### src/rtl/lcd_bus_rx.sv
`default_nettype none
// ============================================================================
//  Module      : lcd_bus_rx
//  Description : Receiver for an 8080-style 8-bit LCD controller bus, as seen
//                by a display panel. Decodes commands, tracks the CASET/PASET
//                drawing window, assembles RAMWR byte pairs into RGB565
//                pixels with auto-incrementing column/page addresses, keeps
//                the display status flags and generates the tearing-effect
//                (fmark) pulse.
//  Revision    : 1.0 - initial release
// ----------------------------------------------------------------------------
//  Parameters
//    P_LOW_FIRST  1: first RAMWR byte is pixel[7:0]; 0: first is pixel[15:8]
//    P_TE_PERIOD  tearing-effect frame period in i_clk cycles
//    P_TE_PULSE   fmark high time in i_clk cycles (< P_TE_PERIOD)
//  Ports
//    i_clk        system clock, rising edge
//    i_reset      synchronous active-high reset
//    i_lcd_data   bus data byte (synchronous to i_clk)
//    i_lcd_rs     0 = command, 1 = parameter / pixel data
//    i_lcd_wr     active-low write strobe, byte taken on its rising edge
//    o_lcd_fmark  tearing-effect pulse
//    o_pix_valid  one-cycle pixel strobe with o_pix_x / o_pix_y / o_pix_data
//    o_cmd_valid  one-cycle command strobe with o_cmd
//    o_disp_on    display-on flag
//    o_sleep_out  sleep-out flag
//    o_te_en      tearing-effect output enable flag
//    o_err        one-cycle protocol error pulse
// ============================================================================
module lcd_bus_rx #(
    parameter int P_LOW_FIRST = 1,
    parameter int P_TE_PERIOD = 1000,
    parameter int P_TE_PULSE  = 10
) (
    input  logic        i_clk,
    input  logic        i_reset,
    input  logic [7:0]  i_lcd_data,
    input  logic        i_lcd_rs,
    input  logic        i_lcd_wr,
    output logic        o_lcd_fmark,
    output logic        o_pix_valid,
    output logic [15:0] o_pix_x,
    output logic [15:0] o_pix_y,
    output logic [15:0] o_pix_data,
    output logic        o_cmd_valid,
    output logic [7:0]  o_cmd,
    output logic        o_disp_on,
    output logic        o_sleep_out,
    output logic        o_te_en,
    output logic        o_err
);

    // ------------------------------------------------------------------------
    // Constants
    // ------------------------------------------------------------------------
    localparam int c_TE_W = (P_TE_PERIOD > 1) ? $clog2(P_TE_PERIOD) : 1;
    localparam logic [c_TE_W-1:0] c_TE_LAST  = c_TE_W'(P_TE_PERIOD - 1);
    localparam logic [c_TE_W-1:0] c_TE_PULSE = c_TE_W'(P_TE_PULSE);

    localparam logic [15:0] c_EC_RST = 16'd239;
    localparam logic [15:0] c_EP_RST = 16'd319;

    localparam logic [7:0] c_CMD_NOP    = 8'h00;
    localparam logic [7:0] c_CMD_SWRST  = 8'h01;
    localparam logic [7:0] c_CMD_SLPIN  = 8'h10;
    localparam logic [7:0] c_CMD_SLPOUT = 8'h11;
    localparam logic [7:0] c_CMD_DISOFF = 8'h28;
    localparam logic [7:0] c_CMD_DISON  = 8'h29;
    localparam logic [7:0] c_CMD_CASET  = 8'h2A;
    localparam logic [7:0] c_CMD_PASET  = 8'h2B;
    localparam logic [7:0] c_CMD_RAMWR  = 8'h2C;
    localparam logic [7:0] c_CMD_TEOFF  = 8'h34;
    localparam logic [7:0] c_CMD_TEON   = 8'h35;

    typedef enum logic [2:0] {
        IDLE  = 3'd0,
        CASET = 3'd1,
        PASET = 3'd2,
        RAMWR = 3'd3,
        OTHER = 3'd4
    } state_t;

    // ------------------------------------------------------------------------
    // State registers and their next-state values
    // ------------------------------------------------------------------------
    state_t            r_state, w_state_nx;
    logic              r_wr_q;
    logic              r_phase, w_phase_nx;
    logic [1:0]        r_pidx, w_pidx_nx;
    logic [7:0]        r_p0, w_p0_nx;
    logic [7:0]        r_p1, w_p1_nx;
    logic [7:0]        r_p2, w_p2_nx;
    logic [7:0]        r_byte0, w_byte0_nx;
    logic [15:0]       r_x, w_x_nx;
    logic [15:0]       r_y, w_y_nx;
    logic [15:0]       r_sc, w_sc_nx;
    logic [15:0]       r_ec, w_ec_nx;
    logic [15:0]       r_sp, w_sp_nx;
    logic [15:0]       r_ep, w_ep_nx;
    logic              r_disp_on, w_disp_on_nx;
    logic              r_sleep_out, w_sleep_out_nx;
    logic              r_te_en, w_te_en_nx;
    logic              r_pix_valid, w_pix_valid_nx;
    logic [15:0]       r_pix_x, w_pix_x_nx;
    logic [15:0]       r_pix_y, w_pix_y_nx;
    logic [15:0]       r_pix_data, w_pix_data_nx;
    logic              r_cmd_valid, w_cmd_valid_nx;
    logic [7:0]        r_cmd, w_cmd_nx;
    logic              r_err, w_err_nx;
    logic              w_soft_rst;
    logic [c_TE_W-1:0] r_te_cnt;
    logic              r_fmark;

    // ------------------------------------------------------------------------
    // Byte capture: the bus is already synchronous, so a rising edge of the
    // write strobe is simply "high now, low last cycle".
    // ------------------------------------------------------------------------
    logic w_capture;
    assign w_capture = i_lcd_wr & ~r_wr_q;

    // Window bounds formed by the fourth CASET/PASET byte; an inverted
    // window collapses to a single column/page at the start address.
    logic [15:0] w_win_start;
    logic [15:0] w_win_end_raw;
    logic [15:0] w_win_end;
    assign w_win_start   = {r_p0, r_p1};
    assign w_win_end_raw = {r_p2, i_lcd_data};
    assign w_win_end     = (w_win_start > w_win_end_raw) ? w_win_start : w_win_end_raw;

    // Second byte of a pixel completes the RGB565 word.
    logic [15:0] w_pix_word;
    assign w_pix_word = (P_LOW_FIRST != 0) ? {i_lcd_data, r_byte0} : {r_byte0, i_lcd_data};

    // ------------------------------------------------------------------------
    // Next-state / output logic
    // ------------------------------------------------------------------------
    always_comb begin
        w_state_nx     = r_state;
        w_phase_nx     = r_phase;
        w_pidx_nx      = r_pidx;
        w_p0_nx        = r_p0;
        w_p1_nx        = r_p1;
        w_p2_nx        = r_p2;
        w_byte0_nx     = r_byte0;
        w_x_nx         = r_x;
        w_y_nx         = r_y;
        w_sc_nx        = r_sc;
        w_ec_nx        = r_ec;
        w_sp_nx        = r_sp;
        w_ep_nx        = r_ep;
        w_disp_on_nx   = r_disp_on;
        w_sleep_out_nx = r_sleep_out;
        w_te_en_nx     = r_te_en;
        w_pix_valid_nx = 1'b0;
        w_pix_x_nx     = r_pix_x;
        w_pix_y_nx     = r_pix_y;
        w_pix_data_nx  = r_pix_data;
        w_cmd_valid_nx = 1'b0;
        w_cmd_nx       = r_cmd;
        w_err_nx       = 1'b0;
        w_soft_rst     = 1'b0;

        if (w_capture) begin
            if (!i_lcd_rs) begin
                // Command byte: always accepted, restarts parameter parsing.
                w_cmd_valid_nx = 1'b1;
                w_cmd_nx       = i_lcd_data;
                w_pidx_nx      = 2'd0;
                w_phase_nx     = 1'b0;
                // A half-received pixel is dropped and flagged.
                if (r_state == RAMWR && r_phase) begin
                    w_err_nx = 1'b1;
                end
                // Commands without their own state swallow any parameters.
                w_state_nx = OTHER;
                case (i_lcd_data)
                    c_CMD_NOP:    w_state_nx = IDLE;
                    c_CMD_CASET:  w_state_nx = CASET;
                    c_CMD_PASET:  w_state_nx = PASET;
                    c_CMD_RAMWR: begin
                        w_state_nx = RAMWR;
                        w_x_nx     = r_sc;
                        w_y_nx     = r_sp;
                    end
                    c_CMD_SLPOUT: w_sleep_out_nx = 1'b1;
                    c_CMD_SLPIN:  w_sleep_out_nx = 1'b0;
                    c_CMD_DISON:  w_disp_on_nx   = 1'b1;
                    c_CMD_DISOFF: w_disp_on_nx   = 1'b0;
                    c_CMD_TEON:   w_te_en_nx     = 1'b1;
                    c_CMD_TEOFF:  w_te_en_nx     = 1'b0;
                    c_CMD_SWRST: begin
                        // Software reset: everything except the free-running
                        // TE counter returns to its power-on value. The
                        // command strobe itself still reports 0x01.
                        w_soft_rst     = 1'b1;
                        w_state_nx     = IDLE;
                        w_x_nx         = 16'd0;
                        w_y_nx         = 16'd0;
                        w_sc_nx        = 16'd0;
                        w_ec_nx        = c_EC_RST;
                        w_sp_nx        = 16'd0;
                        w_ep_nx        = c_EP_RST;
                        w_disp_on_nx   = 1'b0;
                        w_sleep_out_nx = 1'b0;
                        w_te_en_nx     = 1'b0;
                        w_pix_x_nx     = 16'd0;
                        w_pix_y_nx     = 16'd0;
                        w_pix_data_nx  = 16'd0;
                    end
                    default: ;
                endcase
            end else begin
                case (r_state)
                    IDLE: begin
                        // Data with no command to own it.
                        w_err_nx = 1'b1;
                    end
                    CASET, PASET: begin
                        case (r_pidx)
                            2'd0: w_p0_nx = i_lcd_data;
                            2'd1: w_p1_nx = i_lcd_data;
                            2'd2: w_p2_nx = i_lcd_data;
                            default: begin
                                if (r_state == CASET) begin
                                    w_sc_nx = w_win_start;
                                    w_ec_nx = w_win_end;
                                end else begin
                                    w_sp_nx = w_win_start;
                                    w_ep_nx = w_win_end;
                                end
                                w_state_nx = IDLE;
                            end
                        endcase
                        w_pidx_nx = r_pidx + 2'd1;
                    end
                    RAMWR: begin
                        if (!r_phase) begin
                            w_byte0_nx = i_lcd_data;
                            w_phase_nx = 1'b1;
                        end else begin
                            w_phase_nx     = 1'b0;
                            w_pix_valid_nx = 1'b1;
                            w_pix_x_nx     = r_x;
                            w_pix_y_nx     = r_y;
                            w_pix_data_nx  = w_pix_word;
                            // Raster advance inside the window, wrapping to
                            // the window origin after the last pixel.
                            if (r_x == r_ec) begin
                                w_x_nx = r_sc;
                                w_y_nx = (r_y == r_ep) ? r_sp : r_y + 16'd1;
                            end else begin
                                w_x_nx = r_x + 16'd1;
                            end
                        end
                    end
                    default: ;  // OTHER: parameters silently ignored
                endcase
            end
        end
    end

    // ------------------------------------------------------------------------
    // Registers
    // ------------------------------------------------------------------------
    always_ff @(posedge i_clk) begin
        if (i_reset) begin
            r_state     <= IDLE;
            r_wr_q      <= 1'b1;
            r_phase     <= 1'b0;
            r_pidx      <= 2'd0;
            r_p0        <= 8'd0;
            r_p1        <= 8'd0;
            r_p2        <= 8'd0;
            r_byte0     <= 8'd0;
            r_x         <= 16'd0;
            r_y         <= 16'd0;
            r_sc        <= 16'd0;
            r_ec        <= c_EC_RST;
            r_sp        <= 16'd0;
            r_ep        <= c_EP_RST;
            r_disp_on   <= 1'b0;
            r_sleep_out <= 1'b0;
            r_te_en     <= 1'b0;
            r_pix_valid <= 1'b0;
            r_pix_x     <= 16'd0;
            r_pix_y     <= 16'd0;
            r_pix_data  <= 16'd0;
            r_cmd_valid <= 1'b0;
            r_cmd       <= 8'd0;
            r_err       <= 1'b0;
        end else begin
            r_state     <= w_state_nx;
            r_wr_q      <= i_lcd_wr;
            r_phase     <= w_phase_nx;
            r_pidx      <= w_pidx_nx;
            r_p0        <= w_p0_nx;
            r_p1        <= w_p1_nx;
            r_p2        <= w_p2_nx;
            r_byte0     <= w_byte0_nx;
            r_x         <= w_x_nx;
            r_y         <= w_y_nx;
            r_sc        <= w_sc_nx;
            r_ec        <= w_ec_nx;
            r_sp        <= w_sp_nx;
            r_ep        <= w_ep_nx;
            r_disp_on   <= w_disp_on_nx;
            r_sleep_out <= w_sleep_out_nx;
            r_te_en     <= w_te_en_nx;
            r_pix_valid <= w_pix_valid_nx;
            r_pix_x     <= w_pix_x_nx;
            r_pix_y     <= w_pix_y_nx;
            r_pix_data  <= w_pix_data_nx;
            r_cmd_valid <= w_cmd_valid_nx;
            r_cmd       <= w_cmd_nx;
            r_err       <= w_err_nx;
        end
    end

    // Tearing-effect generator: the frame counter never stops (not even for
    // software reset); only the output is gated by te_en.
    always_ff @(posedge i_clk) begin
        if (i_reset) begin
            r_te_cnt <= '0;
            r_fmark  <= 1'b0;
        end else begin
            r_te_cnt <= (r_te_cnt == c_TE_LAST) ? '0 : r_te_cnt + 1'b1;
            r_fmark  <= w_soft_rst ? 1'b0 : (r_te_en && (r_te_cnt < c_TE_PULSE));
        end
    end

    // ------------------------------------------------------------------------
    // Outputs
    // ------------------------------------------------------------------------
    assign o_lcd_fmark = r_fmark;
    assign o_pix_valid = r_pix_valid;
    assign o_pix_x     = r_pix_x;
    assign o_pix_y     = r_pix_y;
    assign o_pix_data  = r_pix_data;
    assign o_cmd_valid = r_cmd_valid;
    assign o_cmd       = r_cmd;
    assign o_disp_on   = r_disp_on;
    assign o_sleep_out = r_sleep_out;
    assign o_te_en     = r_te_en;
    assign o_err       = r_err;

endmodule
`default_nettype wire
### config.mk
export PLATFORM = ihp-sg13g2
export DESIGN_NAME = lcd_bus_rx
export DESIGN_NICKNAME = d
export VERILOG_FILES = /design/src/rtl/lcd_bus_rx.sv
export SDC_FILE = /design/constraint.sdc
export NUM_CORES = 1
export LEC_CHECK = 0
export ABC_AREA = 1
export BUFFER_PORTS_ARGS = -buffer_cell sg13g2_buf_2
export CORE_ASPECT_RATIO = 1.4
export CORE_UTILIZATION = 61
export CTS_BUF_LIST = sg13g2_buf_8
export DETAILED_ROUTE_END_ITERATION = 6
export GPL_TIMING_DRIVEN = 0
export HOLD_SLACK_MARGIN = 0.06
export PLACE_DENSITY = 0.88
export SLEW_MARGIN = 20
export SYNTH_ARGS = -nofsm -noshare
export SYNTH_HDL_FRONTEND = slang
export SYNTH_SLANG_ARGS = --single-unit
### constraint.sdc
create_clock -name i_clk -period 2.12 [get_ports i_clk]
set_input_delay 0.106 -clock i_clk [delete_from_list [all_inputs] [get_ports i_clk]]
set_output_delay 0.106 -clock i_clk [all_outputs]
set_load 0.05 [all_outputs]
### ihp-sg13g2_excerpts/config.mk
# From ihp-sg13g2/config.mk (excerpt)
# The design's config.mk overrides what is set with ?=.
export DONT_USE_CELLS += \
sg13g2_lgcp_1 \
sg13g2_sighold \
sg13g2_slgcp_1 \
sg13g2_dfrbp_2
export MIN_ROUTING_LAYER    ?= Metal2
export MAX_ROUTING_LAYER    ?= Metal5
### ihp-sg13g2_excerpts/tech.lef
# From ihp-sg13g2/lef/sg13g2_tech.lef (excerpt)
LAYER Metal1
  TYPE ROUTING ;
  DIRECTION HORIZONTAL ;
  PITCH 0.42 ;
  WIDTH 0.16 ;
END Metal1
LAYER Metal2
  TYPE ROUTING ;
  DIRECTION VERTICAL ;
  PITCH 0.48 ;
  WIDTH 0.20 ;
END Metal2
LAYER Metal3
  TYPE ROUTING ;
  DIRECTION HORIZONTAL ;
  PITCH 0.42 ;
  WIDTH 0.20 ;
END Metal3
LAYER Metal4
  TYPE ROUTING ;
  DIRECTION VERTICAL ;
  PITCH 0.48 ;
  WIDTH 0.20 ;
END Metal4
LAYER Metal5
  TYPE ROUTING ;
  DIRECTION HORIZONTAL ;
  PITCH 0.42 ;
  WIDTH 0.20 ;
END Metal5
# From ihp-sg13g2/lef/sg13g2_stdcell.lef (excerpt)
SITE CoreSite
  CLASS CORE ;
  SIZE 0.48 BY 3.78 ;
END CoreSite
### ihp-sg13g2_excerpts/setRC.tcl
# From ihp-sg13g2/setRC.tcl (excerpt)
# Resistance in kohm and capacitance in pF, per um of wire. Final timing uses extracted values instead.
set_layer_rc -layer Metal2 -resistance 2.53519E-03 -capacitance 1.69121E-04
set_layer_rc -layer Metal3 -resistance 1.54329E-03 -capacitance 1.82832E-04
set_layer_rc -layer Metal4 -resistance 6.31424E-04 -capacitance 1.66454E-04
set_layer_rc -layer Metal5 -resistance 6.84051E-04 -capacitance 8.57431E-05
set_wire_rc -signal -resistance 2.07259E-03 -capacitance 1.73072E-04
set_wire_rc -clock -resistance 2.48603E-03 -capacitance 1.44812E-04
### ihp-sg13g2_excerpts/cells.lib
/* Parts of the Liberty data used for synthesis and timing (excerpt, values as in the source).
   Cells: for some kinds of gate, the type with the most total area after synthesis of run 1. Some
   cells of the worst setup path after synthesis of run 1 are included. Some of that path's arcs
   have their delay table, with only the index points near the path's slews and loads. Everything
   else is left out. */
/* ihp-sg13g2/lib/sg13g2_stdcell_typ_1p20V_25C.lib */
library (sg13g2_stdcell_typ_1p20V_25C) {
  delay_model : table_lookup;
  capacitive_load_unit (1,pf);
  leakage_power_unit : "1pW";
  time_unit : "1ns";
  voltage_unit : "1V";
  nom_temperature : 25;
  nom_voltage : 1.2;
  operating_conditions (sg13g2_stdcell_typ_1p20V_25C) {
    process : 1;
    temperature : 25;
    voltage : 1.2;
  }
  lu_table_template (TIMING_DELAY_7x7ds1) {
    variable_1 : input_net_transition;
    variable_2 : total_output_net_capacitance;
  }
  cell (sg13g2_a21oi_1) {
    area : 9.072;
    cell_leakage_power : 114.477;
    pin (Y) {
      direction : "output";
      function : "!((A1*A2)+B1)";
    }
    pin (A1) {
      direction : "input";
      capacitance : 0.00301392;
    }
    pin (A2) {
      direction : "input";
      capacitance : 0.00304949;
    }
    pin (B1) {
      direction : "input";
      capacitance : 0.00287829;
    }
  }
  cell (sg13g2_buf_1) {
    area : 7.2576;
    pin (X) {
      direction : "output";
      function : "A";
      timing () {
        related_pin : "A";
        timing_sense : positive_unate;
        timing_type : combinational;
        cell_rise (TIMING_DELAY_7x7ds1) {
          index_1 ("0.0966, 0.174");
          index_2 ("0.0234, 0.039");
          values ( \
            "0.149228, 0.192875", \
            "0.170779, 0.214343" \
          );
        }
      }
    }
    pin (A) {
      direction : "input";
      capacitance : 0.00226339;
    }
  }
  cell (sg13g2_dfrbpq_1) {
    area : 48.9888;
    cell_leakage_power : 510.516;
    pin (Q) {
      direction : "output";
      function : "IQ";
      timing () {
        related_pin : "CLK";
        timing_sense : non_unate;
        timing_type : rising_edge;
        cell_fall (TIMING_DELAY_7x7ds1) {
          index_1 ("0.0186, 0.0966, 0.174");
          index_2 ("0.001, 0.0234");
          values ( \
            "0.154285, 0.209118", \
            "0.191894, 0.246853", \
            "0.217177, 0.272107" \
          );
        }
      }
    }
    pin (CLK) {
      direction : "input";
      capacitance : 0.00276968;
    }
    pin (D) {
      direction : "input";
      capacitance : 0.00141962;
    }
    pin (RESET_B) {
      direction : "input";
      capacitance : 0.00508666;
    }
    ff (IQ,IQN) {
      clear : "RESET_B'";
      clocked_on : "CLK";
      next_state : "D";
    }
  }
  cell (sg13g2_inv_2) {
    area : 7.2576;
    pin (Y) {
      direction : "output";
      function : "!(A)";
      timing () {
        related_pin : "A";
        timing_sense : negative_unate;
        timing_type : combinational;
        cell_fall (TIMING_DELAY_7x7ds1) {
          index_1 ("0.0186, 0.0966");
          index_2 ("0.001, 0.0468");
          values ( \
            "0.0173028, 0.0716669", \
            "0.0342181, 0.117249" \
          );
        }
      }
    }
    pin (A) {
      direction : "input";
      capacitance : 0.00567488;
    }
  }
  cell (sg13g2_nor2_1) {
    area : 7.2576;
    pin (Y) {
      direction : "output";
      function : "!(A+B)";
      timing () {
        related_pin : "B";
        timing_sense : negative_unate;
        timing_type : combinational;
        cell_rise (TIMING_DELAY_7x7ds1) {
          index_1 ("0.0186, 0.0966, 0.174");
          index_2 ("0.001, 0.0234, 0.039");
          values ( \
            "0.0354437, 0.167884, 0.257977", \
            "0.0583183, 0.203188, 0.293381", \
            "0.0706742, 0.236449, 0.327929" \
          );
        }
      }
    }
    pin (A) {
      direction : "input";
      capacitance : 0.00304068;
    }
    pin (B) {
      direction : "input";
      capacitance : 0.00291906;
    }
  }
  cell (sg13g2_o21ai_1) {
    area : 9.072;
    cell_leakage_power : 126.64;
    pin (Y) {
      direction : "output";
      function : "!((A1+A2)*B1)";
    }
    pin (A1) {
      direction : "input";
      capacitance : 0.00337155;
    }
    pin (A2) {
      direction : "input";
      capacitance : 0.0033406;
    }
    pin (B1) {
      direction : "input";
      capacitance : 0.00320963;
    }
  }
}
* After elaboration in Yosys (flattened, before gate mapping)
Cells that the tools add are included.
** Storage, ports and cells
- Register bits :: 208
- Input bits :: 12
- Output and inout bits :: 63
- Word-level logic and storage cells :: 159
** Cells by class
- Add/sub/neg operators :: 4
- Magnitude comparators :: 2
- Equality and inequality tests :: 25
- Multiplexer cells :: 60
- Bitwise operators :: 6
- Reduce and logical (&&, ||, !) cells :: 36
** Operators with widths (count)
- $mux 16 :: 38
- $pmux 16 s2 :: 2
- $eq 8x6->1 const B :: 7
- $add 16x1->16 const B :: 2
- $eq 16x16->1 :: 2
- $reduce_and 4->1 :: 6
- $eq 8x5->1 const B :: 2
- $gt 16x16->1 :: 1
- $reduce_or 2->1 :: 8
- $reduce_and 5->1 :: 3
- $pmux 3 s4 :: 1
- $reduce_and 3->1 :: 4
- $mux 1 :: 11
- $add 10x1->10 const B :: 1
- $eq 10x10->1 const B :: 1
- $lt 10x4->1 const B :: 1
- $ne 2x1->1 const B :: 5
- $mux 3 :: 3
- $eq 8x1->1 const B :: 1
- $logic_not 8->1 :: 1
- $reduce_bool 2->1 :: 4
- $eq 3x2->1 const B :: 2
- $pmux 1 s2 :: 3
- $reduce_and 2->1 :: 3
- other kinds (14) :: 21

* Depth between registers and ports, before layout
Gate-level depths: netlist of run 1.
- Depth after elaboration :: 6
- Depth in mapped cells :: 18
- Mapped depth without buffers :: 16

* Least setup slack after synthesis of run 1
No wires, ideal clock.
- Path kind :: flip-flop to flip-flop
- Start :: reg r_y[3]
- End :: reg r_y[13]
- Setup time :: 122 ps
- Arrival :: 1344 ps
- Data required time :: 1998 ps
- Setup slack :: 654 ps
- Stages on the path, launching flop included :: 13
- Path buffers :: 3
- Clock period less this slack :: 1466 ps
- Cells stage by stage :: dfrbpq_1 buf_1 xor2_1 nor4_1 nand4_1 or2_1 nand2_1 buf_4 inv_2 nor2_2 buf_1 a22oi_1 nor2_1
** Between the ends
- Word-level cells in the longest chain between the ends :: 6
- Elaborated cells on any way between the ends :: 7
- Classes of those cells :: add/sub: 1; eq/ne: 1; mux: 5
** Ends and longest elaborated chain
- start: declaration :: RTL line 95 : logic [15:0] r_y, w_y_nx;
- start signal: assignment :: RTL line 301 : r_y <= w_y_nx;
- $add 16x1->16 / $eq 16x16->1 (equally long branches) :: RTL line 250 : w_y_nx = (r_y == r_ep) ? r_sp : r_y + 16'd1;
- $mux 16 * :: RTL line 250
- $mux 16 * :: RTL line 248 : if (r_x == r_ec) begin
- $mux 16 * :: RTL line 237 : if (!r_phase) begin
- $mux 16 * :: RTL line 213 : case (r_state)
- $mux 16 * :: RTL line 164 : if (!i_lcd_rs) begin
Mark *: on every way between the ends. The rest lies on a longest branch, timed or not. The select of a mux whose other input is x is not followed.
A chain may end at the register's enable or synchronous reset.

* Final worst setup path of run 1
- Start :: reg r_p1[7]
- End :: reg r_ec[5]
** Between the ends
- Word-level cells in the longest chain between the ends :: 6
** Ends and longest elaborated chain
- start: declaration :: RTL line 91 : logic [7:0] r_p1, w_p1_nx;
- start signal: assignment :: RTL line 297 : r_p1 <= w_p1_nx;
- $gt 16x16->1 :: RTL line 128 : assign w_win_end = (w_win_start > w_win_end_raw) ? w_win_start : w_win_end_raw;
- $mux 16 :: RTL line 128
- $mux 16 :: RTL line 224 : if (r_state == CASET) begin
- $mux 16 :: RTL line 219 : case (r_pidx)
- $mux 16 :: RTL line 213
- $mux 16 :: RTL line 164
- end signal: assignment :: RTL line 278 : r_ec <= c_EC_RST;
- end signal: assignment :: RTL line 303 : r_ec <= w_ec_nx;
- end: declaration :: RTL line 97 : logic [15:0] r_ec, w_ec_nx;
No other way between the ends. The select of a mux whose other input is x is not followed.

* Cells and area after synthesis of run 1, for the excerpt's cell types
** Cells by type
- dfrbpq_1 :: count 208, total area 10189.7 um^2
- a21oi_1 :: count 170, total area 1542.2 um^2
- o21ai_1 :: count 126, total area 1143.1 um^2
- nor2_1 :: count 149, total area 1081.4 um^2
- buf_1 :: count 68, total area 493.5 um^2
- inv_2 :: count 5, total area 36.3 um^2
- types not in the excerpt (28) :: count 506, total area 4517.1 um^2
- all cells :: count 1232, total area 19003.2 um^2

* Worst setup path after synthesis of run 1, arc by arc
No wires, ideal clock.
** Launch
- Path kind :: flip-flop to flip-flop
- Clock arrival at the launching flip-flop :: 0.0000 ns
** Arcs
- dfrbpq_1 :: timing arc CLK -> Q, edges rise -> fall, slew at the input 0.0000 ns, load capacitance 0.0022 pF, cell delay 0.1483 ns
- buf_1 :: timing arc A -> X, edges fall -> fall, slew at the input 0.0180 ns, load capacitance 0.0197 pF, cell delay 0.0985 ns
- xor2_1 :: timing arc B -> X, edges fall -> fall, slew at the input 0.0690 ns, load capacitance 0.0030 pF, cell delay 0.1065 ns
- nor4_1 :: timing arc C -> Y, edges fall -> rise, slew at the input 0.0513 ns, load capacitance 0.0031 pF, cell delay 0.1329 ns
- nand4_1 :: timing arc B -> Y, edges rise -> fall, slew at the input 0.1174 ns, load capacitance 0.0022 pF, cell delay 0.1125 ns
- or2_1 :: timing arc B -> X, edges fall -> fall, slew at the input 0.0768 ns, load capacitance 0.0028 pF, cell delay 0.1152 ns
- nand2_1 :: timing arc A -> Y, edges fall -> rise, slew at the input 0.0286 ns, load capacitance 0.0039 pF, cell delay 0.0340 ns
- buf_4 :: timing arc A -> X, edges rise -> rise, slew at the input 0.0437 ns, load capacitance 0.0343 pF, cell delay 0.1116 ns
- inv_2 :: timing arc A -> Y, edges rise -> fall, slew at the input 0.0515 ns, load capacitance 0.0265 pF, cell delay 0.0615 ns
- nor2_2 :: timing arc B -> Y, edges fall -> rise, slew at the input 0.0509 ns, load capacitance 0.0207 pF, cell delay 0.1044 ns
- buf_1 :: timing arc A -> X, edges rise -> rise, slew at the input 0.1053 ns, load capacitance 0.0309 pF, cell delay 0.1725 ns
- a22oi_1 :: timing arc A2 -> Y, edges rise -> fall, slew at the input 0.1341 ns, load capacitance 0.0028 pF, cell delay 0.0974 ns
- nor2_1 :: timing arc B -> Y, edges fall -> rise, slew at the input 0.0562 ns, load capacitance 0.0014 pF, cell delay 0.0490 ns
** At the end point
- Arrival :: 1.3443 ns
- Data required time :: 1.9983 ns
- Setup slack :: 0.6540 ns

==> results.sh, run 1 <==
export IMPL_ys_warn_count=1
export IMPL_power_density_mw_per_mm2=343
export IMPL_end_kind="flip-flop"
export IMPL_route_detailed_drc=0
export IMPL_path_class="reg -> reg"
export IMPL_cts_tree="done"
export IMPL_core_area_mm2=0.0304
export IMPL_setup_tns_ps=0
export IMPL_hold_slack_ps=97.7
export IMPL_num_tap_cells=0
export IMPL_status="finished clean"
export IMPL_fanout_violations=0
export IMPL_drt_iter0_markers=974
export IMPL_p_leak_nw=601
export IMPL_synthCells=1232
export IMPL_synth_largest_area_cell="dfrbpq_1"
export IMPL_p_total_w=0.00773
export IMPL_nets=1631
export IMPL_rrSetupSlack_ps=170
export IMPL_place_port_buffers=65
export IMPL_irDropWorstVdd_mv=7.89
export IMPL_hold_path_class="in -> reg"
export IMPL_critPathMaxFanout=8
export IMPL_fmax_mhz=512
export IMPL_ys_seq_area_frac=0.536
export IMPL_synth_top_cell_area_share=0.536
export IMPL_clock_latency_ps=270
export IMPL_synth_comb_area_leader="compound AO/OA/AOI/OAI gates"
export IMPL_diodes=0
export IMPL_fp_row_count=54
export IMPL_htree_levels=2
export IMPL_drv_slew=0
export IMPL_pin_count=75
export IMPL_crit_path_end="r_ec[5]$_SDFFE_PP1P_"
export IMPL_vias=10201
export IMPL_pwr_share_clk=0.272
export IMPL_pwr_share_comb=0.040
export IMPL_cts_root_buf="buf_8"
export IMPL_min_period_ps=1950
export IMPL_dpl_cell_area_mm2=0.0216
export IMPL_routed_via_density=6.30
export IMPL_final_common_cell="tiehi"
export IMPL_grt_pass1_vias=9437
export IMPL_start_kind="flip-flop"
export IMPL_synth_mux_area_fraction=0
export IMPL_postRouteAntennaNets=0
export IMPL_cp_startpoint="r_p1[7]$_SDFFE_PP0P_"
export IMPL_p_sw_w=0.00120
export IMPL_finalCritPeriodShare=0.921
export IMPL_fin_cells=1619
export IMPL_wl_metal4_mm=6.08
export IMPL_wire_per_inst_um=27.5
export IMPL_path_delay_family="simple AND/OR/NAND/NOR gates"
export IMPL_grt_usage=0.133
export IMPL_place_congestion=0.509
export IMPL_overflow=0
export IMPL_swShare=0.156
export IMPL_drive_above_1_share=0.104
export IMPL_antenna_found_initial=0
export IMPL_path_common_cell="nand2_1"
export IMPL_cts_buffers_inserted=31
export IMPL_crit_buf_inv=6
export IMPL_syn_area_per_cell_um2=15.4
export IMPL_synthesis_area_mm2=0.0190
export IMPL_p_seq_frac=0.688
export IMPL_cp_slowest_cell="dfrbpq_1"
export IMPL_max_stage_delay_ps=270
export IMPL_final_cell_mix="tiehi (208), dfrbpq_1 (205), a21oi_1 (170)"
export IMPL_cts_reportedPaths_clkPinSlew_ps=30
export IMPL_synthTopCellsByArea="dfrbpq_1 (54%), a21oi_1 (8.1%), o21ai_1 (6.0%)"
export IMPL_synth_simple_gate_area_share=0.173
export IMPL_power_internal_w=0.00653
export IMPL_start_util=0.626
export IMPL_r2r_start="r_p1[7]$_SDFFE_PP0P_"
export IMPL_synth_xor_area_share=0.0222
export IMPL_synth_cell_types=34
export IMPL_worst_pin_slew_ps=302
export IMPL_setup_violations_final=0
export IMPL_clock_sinks=208
export IMPL_grt_max_degree=9
export IMPL_synth_compound_area_share=0.188
export IMPL_rsz0062_at_grt="no"
export IMPL_wl_metal3_mm=16.6
export IMPL_stdcell_area_mm2=0.0226
export IMPL_drtPass1Iterations=7
export IMPL_dpl_hpwl_mm=35.5
export IMPL_cp_arrival_ps=2100
export IMPL_metal2_length_mm=21.8
export IMPL_hold_viol=0
export IMPL_r2r_end="r_ec[5]$_SDFFE_PP1P_"
export IMPL_wl_mm=44.6
export IMPL_cp_depth=19
export IMPL_critPathRequiredTime_ps=2270
export IMPL_synth_seq_cells=208
export IMPL_syn_to_final_growth_pct=18.7
export IMPL_fin_skew_ps=5.87
export IMPL_grt_pass1_wl_mm=68.2
export IMPL_timing_max_cap_violations=0
export IMPL_cts_buffer_depth=3
export IMPL_crit_chain="nor2_1 -> a21oi_1 -> nand3_1 -> nor3_2 -> nand2_1 -> nand2_1 -> nand2_1 -> nand2_1 -> nand2_1 -> buf_4 -> buf_2 -> inv_2 -> buf_4 -> buf_2 -> a21oi_1 -> o21ai_1 -> buf_1 -> nand2_1 -> nand2_1"
export IMPL_dp_cells=1574
export IMPL_r2r_cells=19
export IMPL_timing_slew_headroom=0.880
export IMPL_die_width_um=184
export IMPL_die_area_mm2=0.0449
export IMPL_die_h_um=244
-- worst register-to-register path: stages, from the launching register on --
cell	delay, ps
dfrbpq_1	270
nor2_1	90
a21oi_1	100
nand3_1	160
nor3_2	120
nand2_1	80
nand2_1	40
nand2_1	50
nand2_1	40
nand2_1	50
buf_4	80
buf_2	130
inv_2	70
buf_4	100
buf_2	110
a21oi_1	70
o21ai_1	70
buf_1	110
nand2_1	60
nand2_1	40
-- final cells by class --
| class | instances | area, um2 |
|---|---|---|
| Multi-Input combinational cell | 811 | 7320 |
| Inverter | 114 | 642 |
| Clock buffer | 33 | 778 |
| Sequential cell | 208 | 10200 |
| Buffer | 96 | 862 |
| Fill cell | 1386 | 7820 |
| Tie cell | 208 | 1510 |
| Timing Repair Buffer | 149 | 1240 |
-- synthesized netlist by cell type (all sizes together) --
cell / count
xor2: 18
o21ai: 126
or2: 3
inv: 114
a221oi: 8
nand3: 21
dfrbpq: 208
a22oi: 69
nor2b: 9
a21oi: 171
nor3: 43
tiehi: 1
and2: 3
xnor2: 11
nor4: 10
nand3b: 1
and3: 1
nand2b: 12
buf: 98
a21o: 1
nand4: 11
nor2: 154
nand2: 139
-- power groups by stage --
stage	registers, W	clock network (W)	logic [W]
global route	0.00532	0.00224	0.000338
floorplan	0.00538	0	0.000175
detailed placement	0.00537	0	0.000283
CTS	0.00532	0.00211	0.000290
finish	0.00532	0.00210	0.000308
global placement	0.00537	0	0.000254
-- stage by stage --
stage	setup slack (ps)	utilization
floorplan	654	-
global placement	213	0.695
detailed placement	-291	0.711
CTS	8.11	0.739
global route	19.9	0.742
finish	167	0.742
-- worst min path at each step --
| stage | start | end | depth (start not counted) |
|---|---|---|---|
| 6_report | i_lcd_data[3] | o_pix_data[11]$_SDFFE_PP0P_ | 3 |
| 5_1_grt | i_lcd_data[3] | o_pix_data[11]$_SDFFE_PP0P_ | 3 |
| 4_1_cts | i_lcd_data[3] | o_pix_data[11]$_SDFFE_PP0P_ | 3 |
| 3_5_place_dp | r_te_cnt[0]$_SDFF_PP0_ | r_te_cnt[0]$_SDFF_PP0_ | 1 |
| 3_3_place_gp | r_te_cnt[0]$_SDFF_PP0_ | r_te_cnt[0]$_SDFF_PP0_ | 1 |
| 2_1_floorplan | i_lcd_wr | r_wr_q$_SDFF_PP1_ | 2 |
-- registers in the layout, summed over array words and instances, names as in the netlist, 2 cells and up --
name and cells:
r_p0 8, o_pix_y 16, o_cmd 8, r_sc 16, r_y 16, r_ep 16
o_pix_x 16, r_p2 8, r_ec 16, r_pidx 2, r_state 3, r_sp 16
o_pix_data 16, r_te_cnt 10, r_p1 8, r_x 16, r_byte0 8
-- per-layer routing --
layer | part of all wire | track usage
Metal2 | 0.49 | 0.363
Metal3 | 0.37 | 0.173
Metal5 | 0.0016 | 0
Metal4 | 0.14 | 0.0214
-- kinds of logic (layout without fill, tap and decap cells) --
family | after synthesis | count (layout)
compound gates | 375 | 375
xor+xnor | 29 | 29
other cells | 1 | 208
flops | 208 | 208
simple gates | 407 | 407
buf+inv | 212 | 392
-- repair_timing --
| item | in CTS | in global routing |
|---|---|---|
| hold buffers | 3 | 0 |
| setup buffers | 2 | 9 |
| resized for setup | 2 | 15 |
| pin swaps | 2 | 6 |
| setup endpoints to repair | 35 | 53 |
| endpoints found under the hold margin | 3 | 0 |
No activity file was read; power rests on OpenSTA's default activity.
==> run 2, diff against run 1 <==
- CORE_ASPECT_RATIO: 1.4 -> default
- CORE_UTILIZATION: 61 -> 25
- PLACE_DENSITY: 0.88 -> default
==> results.sh, run 2 (synthesis results as in run 1) <==
export IMPL_path_class="reg -> reg"
export IMPL_status="finished clean"
export IMPL_wl_metal4_mm=2.38
export IMPL_dp_cells=1574
export IMPL_setup_tns_ps=0
export IMPL_finalCritPeriodShare=0.932
export IMPL_fp_row_count=72
export IMPL_max_stage_delay_ps=250
export IMPL_setup_violations_final=0
export IMPL_antenna_found_initial=0
export IMPL_fin_cells=1618
export IMPL_hold_viol=0
export IMPL_irDropWorstVdd_mv=12.5
export IMPL_place_port_buffers=65
export IMPL_wire_per_inst_um=29.7
export IMPL_cp_slowest_cell="dfrbpq_1"
export IMPL_final_cell_mix="tiehi (208), dfrbpq_1 (205), a21oi_1 (170)"
export IMPL_overflow=0
export IMPL_pin_count=75
export IMPL_start_kind="flip-flop"
export IMPL_start_util=0.254
export IMPL_die_area_mm2=0.0966
export IMPL_power_density_mw_per_mm2=344
export IMPL_drive_above_1_share=0.108
export IMPL_diodes=0
export IMPL_worst_pin_slew_ps=347
export IMPL_routed_via_density=5.91
export IMPL_wl_mm=48.1
export IMPL_dpl_cell_area_mm2=0.0216
export IMPL_min_period_ps=1980
export IMPL_cts_buffer_depth=3
export IMPL_drv_slew=0
export IMPL_nets=1630
export IMPL_grt_pass1_wl_mm=71.1
export IMPL_stdcell_area_mm2=0.0226
export IMPL_syn_to_final_growth_pct=18.7
export IMPL_htree_levels=2
export IMPL_cts_buffers_inserted=31
export IMPL_end_kind="flip-flop"
export IMPL_hold_slack_ps=87.7
export IMPL_metal2_length_mm=21.9
export IMPL_hold_path_class="in -> reg"
export IMPL_cts_root_buf="buf_8"
export IMPL_p_leak_nw=3340
export IMPL_path_common_cell="o21ai_1"
export IMPL_fanout_violations=0
export IMPL_timing_max_cap_violations=0
export IMPL_grt_usage=0.0637
export IMPL_rrSetupSlack_ps=140
export IMPL_cts_reportedPaths_clkPinSlew_ps=40
export IMPL_critPathMaxFanout=8
export IMPL_route_detailed_drc=0
export IMPL_core_area_mm2=0.0749
export IMPL_place_congestion=0.505
export IMPL_die_h_um=311
export IMPL_timing_slew_headroom=0.861
export IMPL_dpl_hpwl_mm=39.1
export IMPL_grt_pass1_vias=9475
export IMPL_clock_latency_ps=270
export IMPL_num_tap_cells=0
export IMPL_grt_max_degree=9
export IMPL_fmax_mhz=506
export IMPL_drt_iter0_markers=596
export IMPL_wl_metal3_mm=23.8
export IMPL_drtPass1Iterations=5
export IMPL_crit_chain="inv_1 -> o21ai_1 -> nor3_2 -> o21ai_1 -> nor3_2 -> nand4_1 -> nand2_1 -> buf_4 -> buf_2 -> buf_2 -> buf_1 -> a21oi_1 -> o21ai_1 -> a21oi_1"
export IMPL_fin_skew_ps=7.98
export IMPL_final_common_cell="tiehi"
export IMPL_critPathRequiredTime_ps=2260
export IMPL_cts_tree="done"
export IMPL_clock_sinks=208
export IMPL_postRouteAntennaNets=0
export IMPL_die_width_um=311
export IMPL_cp_arrival_ps=2110
export IMPL_vias=9563
## run 2: changes by cell type in the layout (fill, tap and decap cells not counted), moves of 2 or more
| cell | previous run | this run |
|---|---|---|
| nor4_2 | 1 | 3 |
| nor4_1 | 9 | 7 |
| buf_1 | 139 | 136 |
| buf_2 | 91 | 94 |
## run 2: critical path: cells and delay by family (launching register included)
kind                   cells  cell delay [ps]
AO/OA/AOI/OAI              5              540
buffers and inverters      5              560
flip-flops                 1              250
AND/OR/NAND/NOR            4              480
## run 2: worst paths after layout
path / startpoint / end / cells after the start
worst max-delay path: r_p0[2]$_SDFFE_PP0P_ / r_ec[14]$_SDFFE_PP0P_ / 14
worst min-delay path: i_lcd_data[7] / r_p2[7]$_SDFFE_PP0P_ / 3
worst max register to register: r_p0[2]$_SDFFE_PP0P_ / r_ec[14]$_SDFFE_PP0P_ / 14
worst min register to register: r_te_cnt[0]$_SDFF_PP0_ / r_te_cnt[0]$_SDFF_PP0_ / 1
## run 2: timing repair
item                                    CTS  global route
gates resized for setup                   5            15
pin swaps                                 4             4
hold buffers                              2             0
cloned                                    0             0
hold endpoints to repair                  2             0
endpoints found under the setup margin   32            63
setup buffers                             4             9
## run 2: through the flow
step | total power [W] | setup WS [ps] | util
2_1_floorplan | 0.00555 | 654 | -
3_3_place_gp | 0.00564 | 182 | 0.282
3_5_place_dp | 0.00567 | -408 | 0.289
4_1_cts | 0.00779 | 2.74 | 0.300
5_1_grt | 0.00798 | -20.9 | 0.302
6_report | 0.00777 | 143 | 0.302
## run 2: final cells by class
cell class / count / area [um2]
inverters: 114 / 646
repair buffers: 150 / 1240
flip-flops and latches: 208 / 10200
plain buffers: 94 / 849
clock buffers: 33 / 778
fillers: 5039 / 52300
multi-input cells: 811 / 7350
tie cells: 208 / 1510
## run 2: report_power, final
| group | internal [W] | switching [W] |
|---|---|---|
| logic | 0.0000745 | 0.000239 |
| clock network | 0.00115 | 0.000991 |
| registers | 0.00530 | 0.0000152 |
| total | 0.00653 | 0.00125 |
## run 2: per-layer routing
| metal | vias to the layer above | GRT usage | part of all wire |
|---|---|---|---|
| Metal1 | 4886 | - | - |
| Metal2 | 4360 | 0.139 | 0.46 |
| Metal3 | 315 | 0.115 | 0.49 |
| Metal4 | 2 | 0.00201 | 0.050 |
| Metal5 | - | 0 | 0.00052 |
==> run 3, diff against run 2 <==
- CORE_MARGIN: default -> 25
==> results.sh, run 3 (synthesis results as in run 1) <==
export IMPL_route_detailed_drc=0
export IMPL_dpl_hpwl_mm=39.2
export IMPL_wl_metal4_mm=2.13
export IMPL_power_density_mw_per_mm2=344
export IMPL_multi_input_area_mm2=0.00734
export IMPL_r2r_start="r_state[0]$_SDFFE_PP0P_"
export IMPL_drive_above_1_share=0.104
export IMPL_stdcell_area_mm2=0.0225
export IMPL_wire_per_inst_um=29.6
export IMPL_place_congestion=0.500
export IMPL_r2r_cells=12
export IMPL_final_cell_mix="tiehi (208), dfrbpq_1 (205), a21oi_1 (170)"
export IMPL_start_util=0.254
export IMPL_pin_count=75
export IMPL_hold_path_class="in -> reg"
export IMPL_clock_sinks=208
export IMPL_regArea_mm2=0.0102
export IMPL_p_total_w=0.00775
export IMPL_setup_violations_final=0
export IMPL_fin_skew_ps=7.49
export IMPL_cts_buffer_depth=3
export IMPL_cp_startpoint="r_state[0]$_SDFFE_PP0P_"
export IMPL_postRouteAntennaNets=0
export IMPL_grt_usage=0.0576
export IMPL_die_width_um=326
export IMPL_place_port_buffers=65
export IMPL_final_common_cell="tiehi"
export IMPL_fill_cells=5046
export IMPL_fp_row_count=72
export IMPL_cts_tree="done"
export IMPL_min_period_ps=2000
export IMPL_grt_max_degree=9
export IMPL_path_class="reg -> reg"
export IMPL_drtPass1Iterations=5
export IMPL_num_tap_cells=0
export IMPL_diodes=0
export IMPL_timing_slew_headroom=0.875
export IMPL_timing_max_cap_violations=0
export IMPL_drt_iter0_markers=535
export IMPL_hp_start="i_lcd_data[7]"
export IMPL_cts_buffers_inserted=31
export IMPL_nets=1625
export IMPL_grt_pass1_vias=9474
export IMPL_fmax_mhz=501
export IMPL_metal2_length_mm=21.9
export IMPL_end_kind="flip-flop"
export IMPL_vias=9425
export IMPL_routed_via_density=5.84
export IMPL_die_h_um=326
export IMPL_setup_tns_ps=0
export IMPL_start_kind="flip-flop"
export IMPL_cts_root_buf="buf_8"
export IMPL_cts_reportedPaths_clkPinSlew_ps=30
export IMPL_core_area_mm2=0.0749
export IMPL_irDropWorstVdd_mv=8.48
export IMPL_wl_mm=47.8
export IMPL_hold_depth=3
export IMPL_critPathMaxFanout=8
export IMPL_dpl_cell_area_mm2=0.0216
export IMPL_fanout_violations=0
export IMPL_wl_metal3_mm=23.7
export IMPL_antenna_found_initial=0
export IMPL_worst_pin_slew_ps=312
export IMPL_utilization=0.301
export IMPL_drv_slew=0
export IMPL_overflow=0
export IMPL_status="finished clean"
export IMPL_hold_viol=0
export IMPL_clock_latency_ps=270
export IMPL_finalCritPeriodShare=0.942
export IMPL_syn_to_final_growth_pct=18.4
export IMPL_grt_pass1_wl_mm=70.5
export IMPL_cp_arrival_ps=2140
export IMPL_htree_levels=2
export IMPL_critPathRequiredTime_ps=2270
export IMPL_p_leak_nw=3340
export IMPL_die_area_mm2=0.106
run 3: final timing paths:
| check | end | slack, ps |
|---|---|---|
| setup / recovery | o_pix_data[13]$_SDFFE_PP0P_ | 120 |
| hold / removal | o_pix_data[15]$_SDFFE_PP0P_ | 80 |
| setup reg to reg | o_pix_data[13]$_SDFFE_PP0P_ | 120 |
| hold reg to reg | r_te_cnt[0]$_SDFF_PP0_ | 270 |
run 3: through the flow:
step                      std cells  hold WS (ps)  setup WS (ps)
final                          1613          81.4            124
after detailed placement       1574           259           -352
after global placement         1504           257            177
after floorplan                1439           232            654
after global routing           1613          73.8          -4.17
after CTS                      1608          60.3           8.73
run 3: routing by layer:
layer,GRT usage,vias up,part of all wire
Metal1,-,4864,-
Metal2,0.124,4253,0.46
Metal3,0.105,298,0.50
Metal4,0.00246,10,0.044
Metal5,0,-,0.0020
run 3: cell type report:
type	count	area share
plain buffers	94	0.0377
clock buffers	33	0.0346
inverters	114	0.0287
multi-input cells	811	0.326
flip-flops and latches	208	0.453
tie cells	208	0.0671
repair buffers	145	0.0529
run 3: repair_timing:
| action | in CTS | in global routing |
|---|---|---|
| setup endpoints to repair | 14 | 61 |
| gates cloned | 0 | 0 |
| hold buffers | 1 | 0 |
| resized for setup | 2 | 14 |
| pin swaps | 2 | 3 |
| endpoints found under the hold margin | 1 | 0 |
| setup buffers | 1 | 8 |
run 3: worst max-delay path, stage by stage, from the launching register on:
cell,delay [ps]
dfrbpq_1,210
nand2_1,100
nor2_1,100
nand2_1,140
o21ai_1,200
nand2_2,90
buf_1,150
buf_1,140
buf_1,170
buf_1,200
buf_1,190
a22oi_1,120
nor2_1,50
run 3: where the power goes:
part | internal [W] | switching [W] | total (W)
combinational | 0.0000720 | 0.000234 | 0.000307
sequential | 0.00530 | 0.0000152 | 0.00532
clock | 0.00115 | 0.000973 | 0.00212
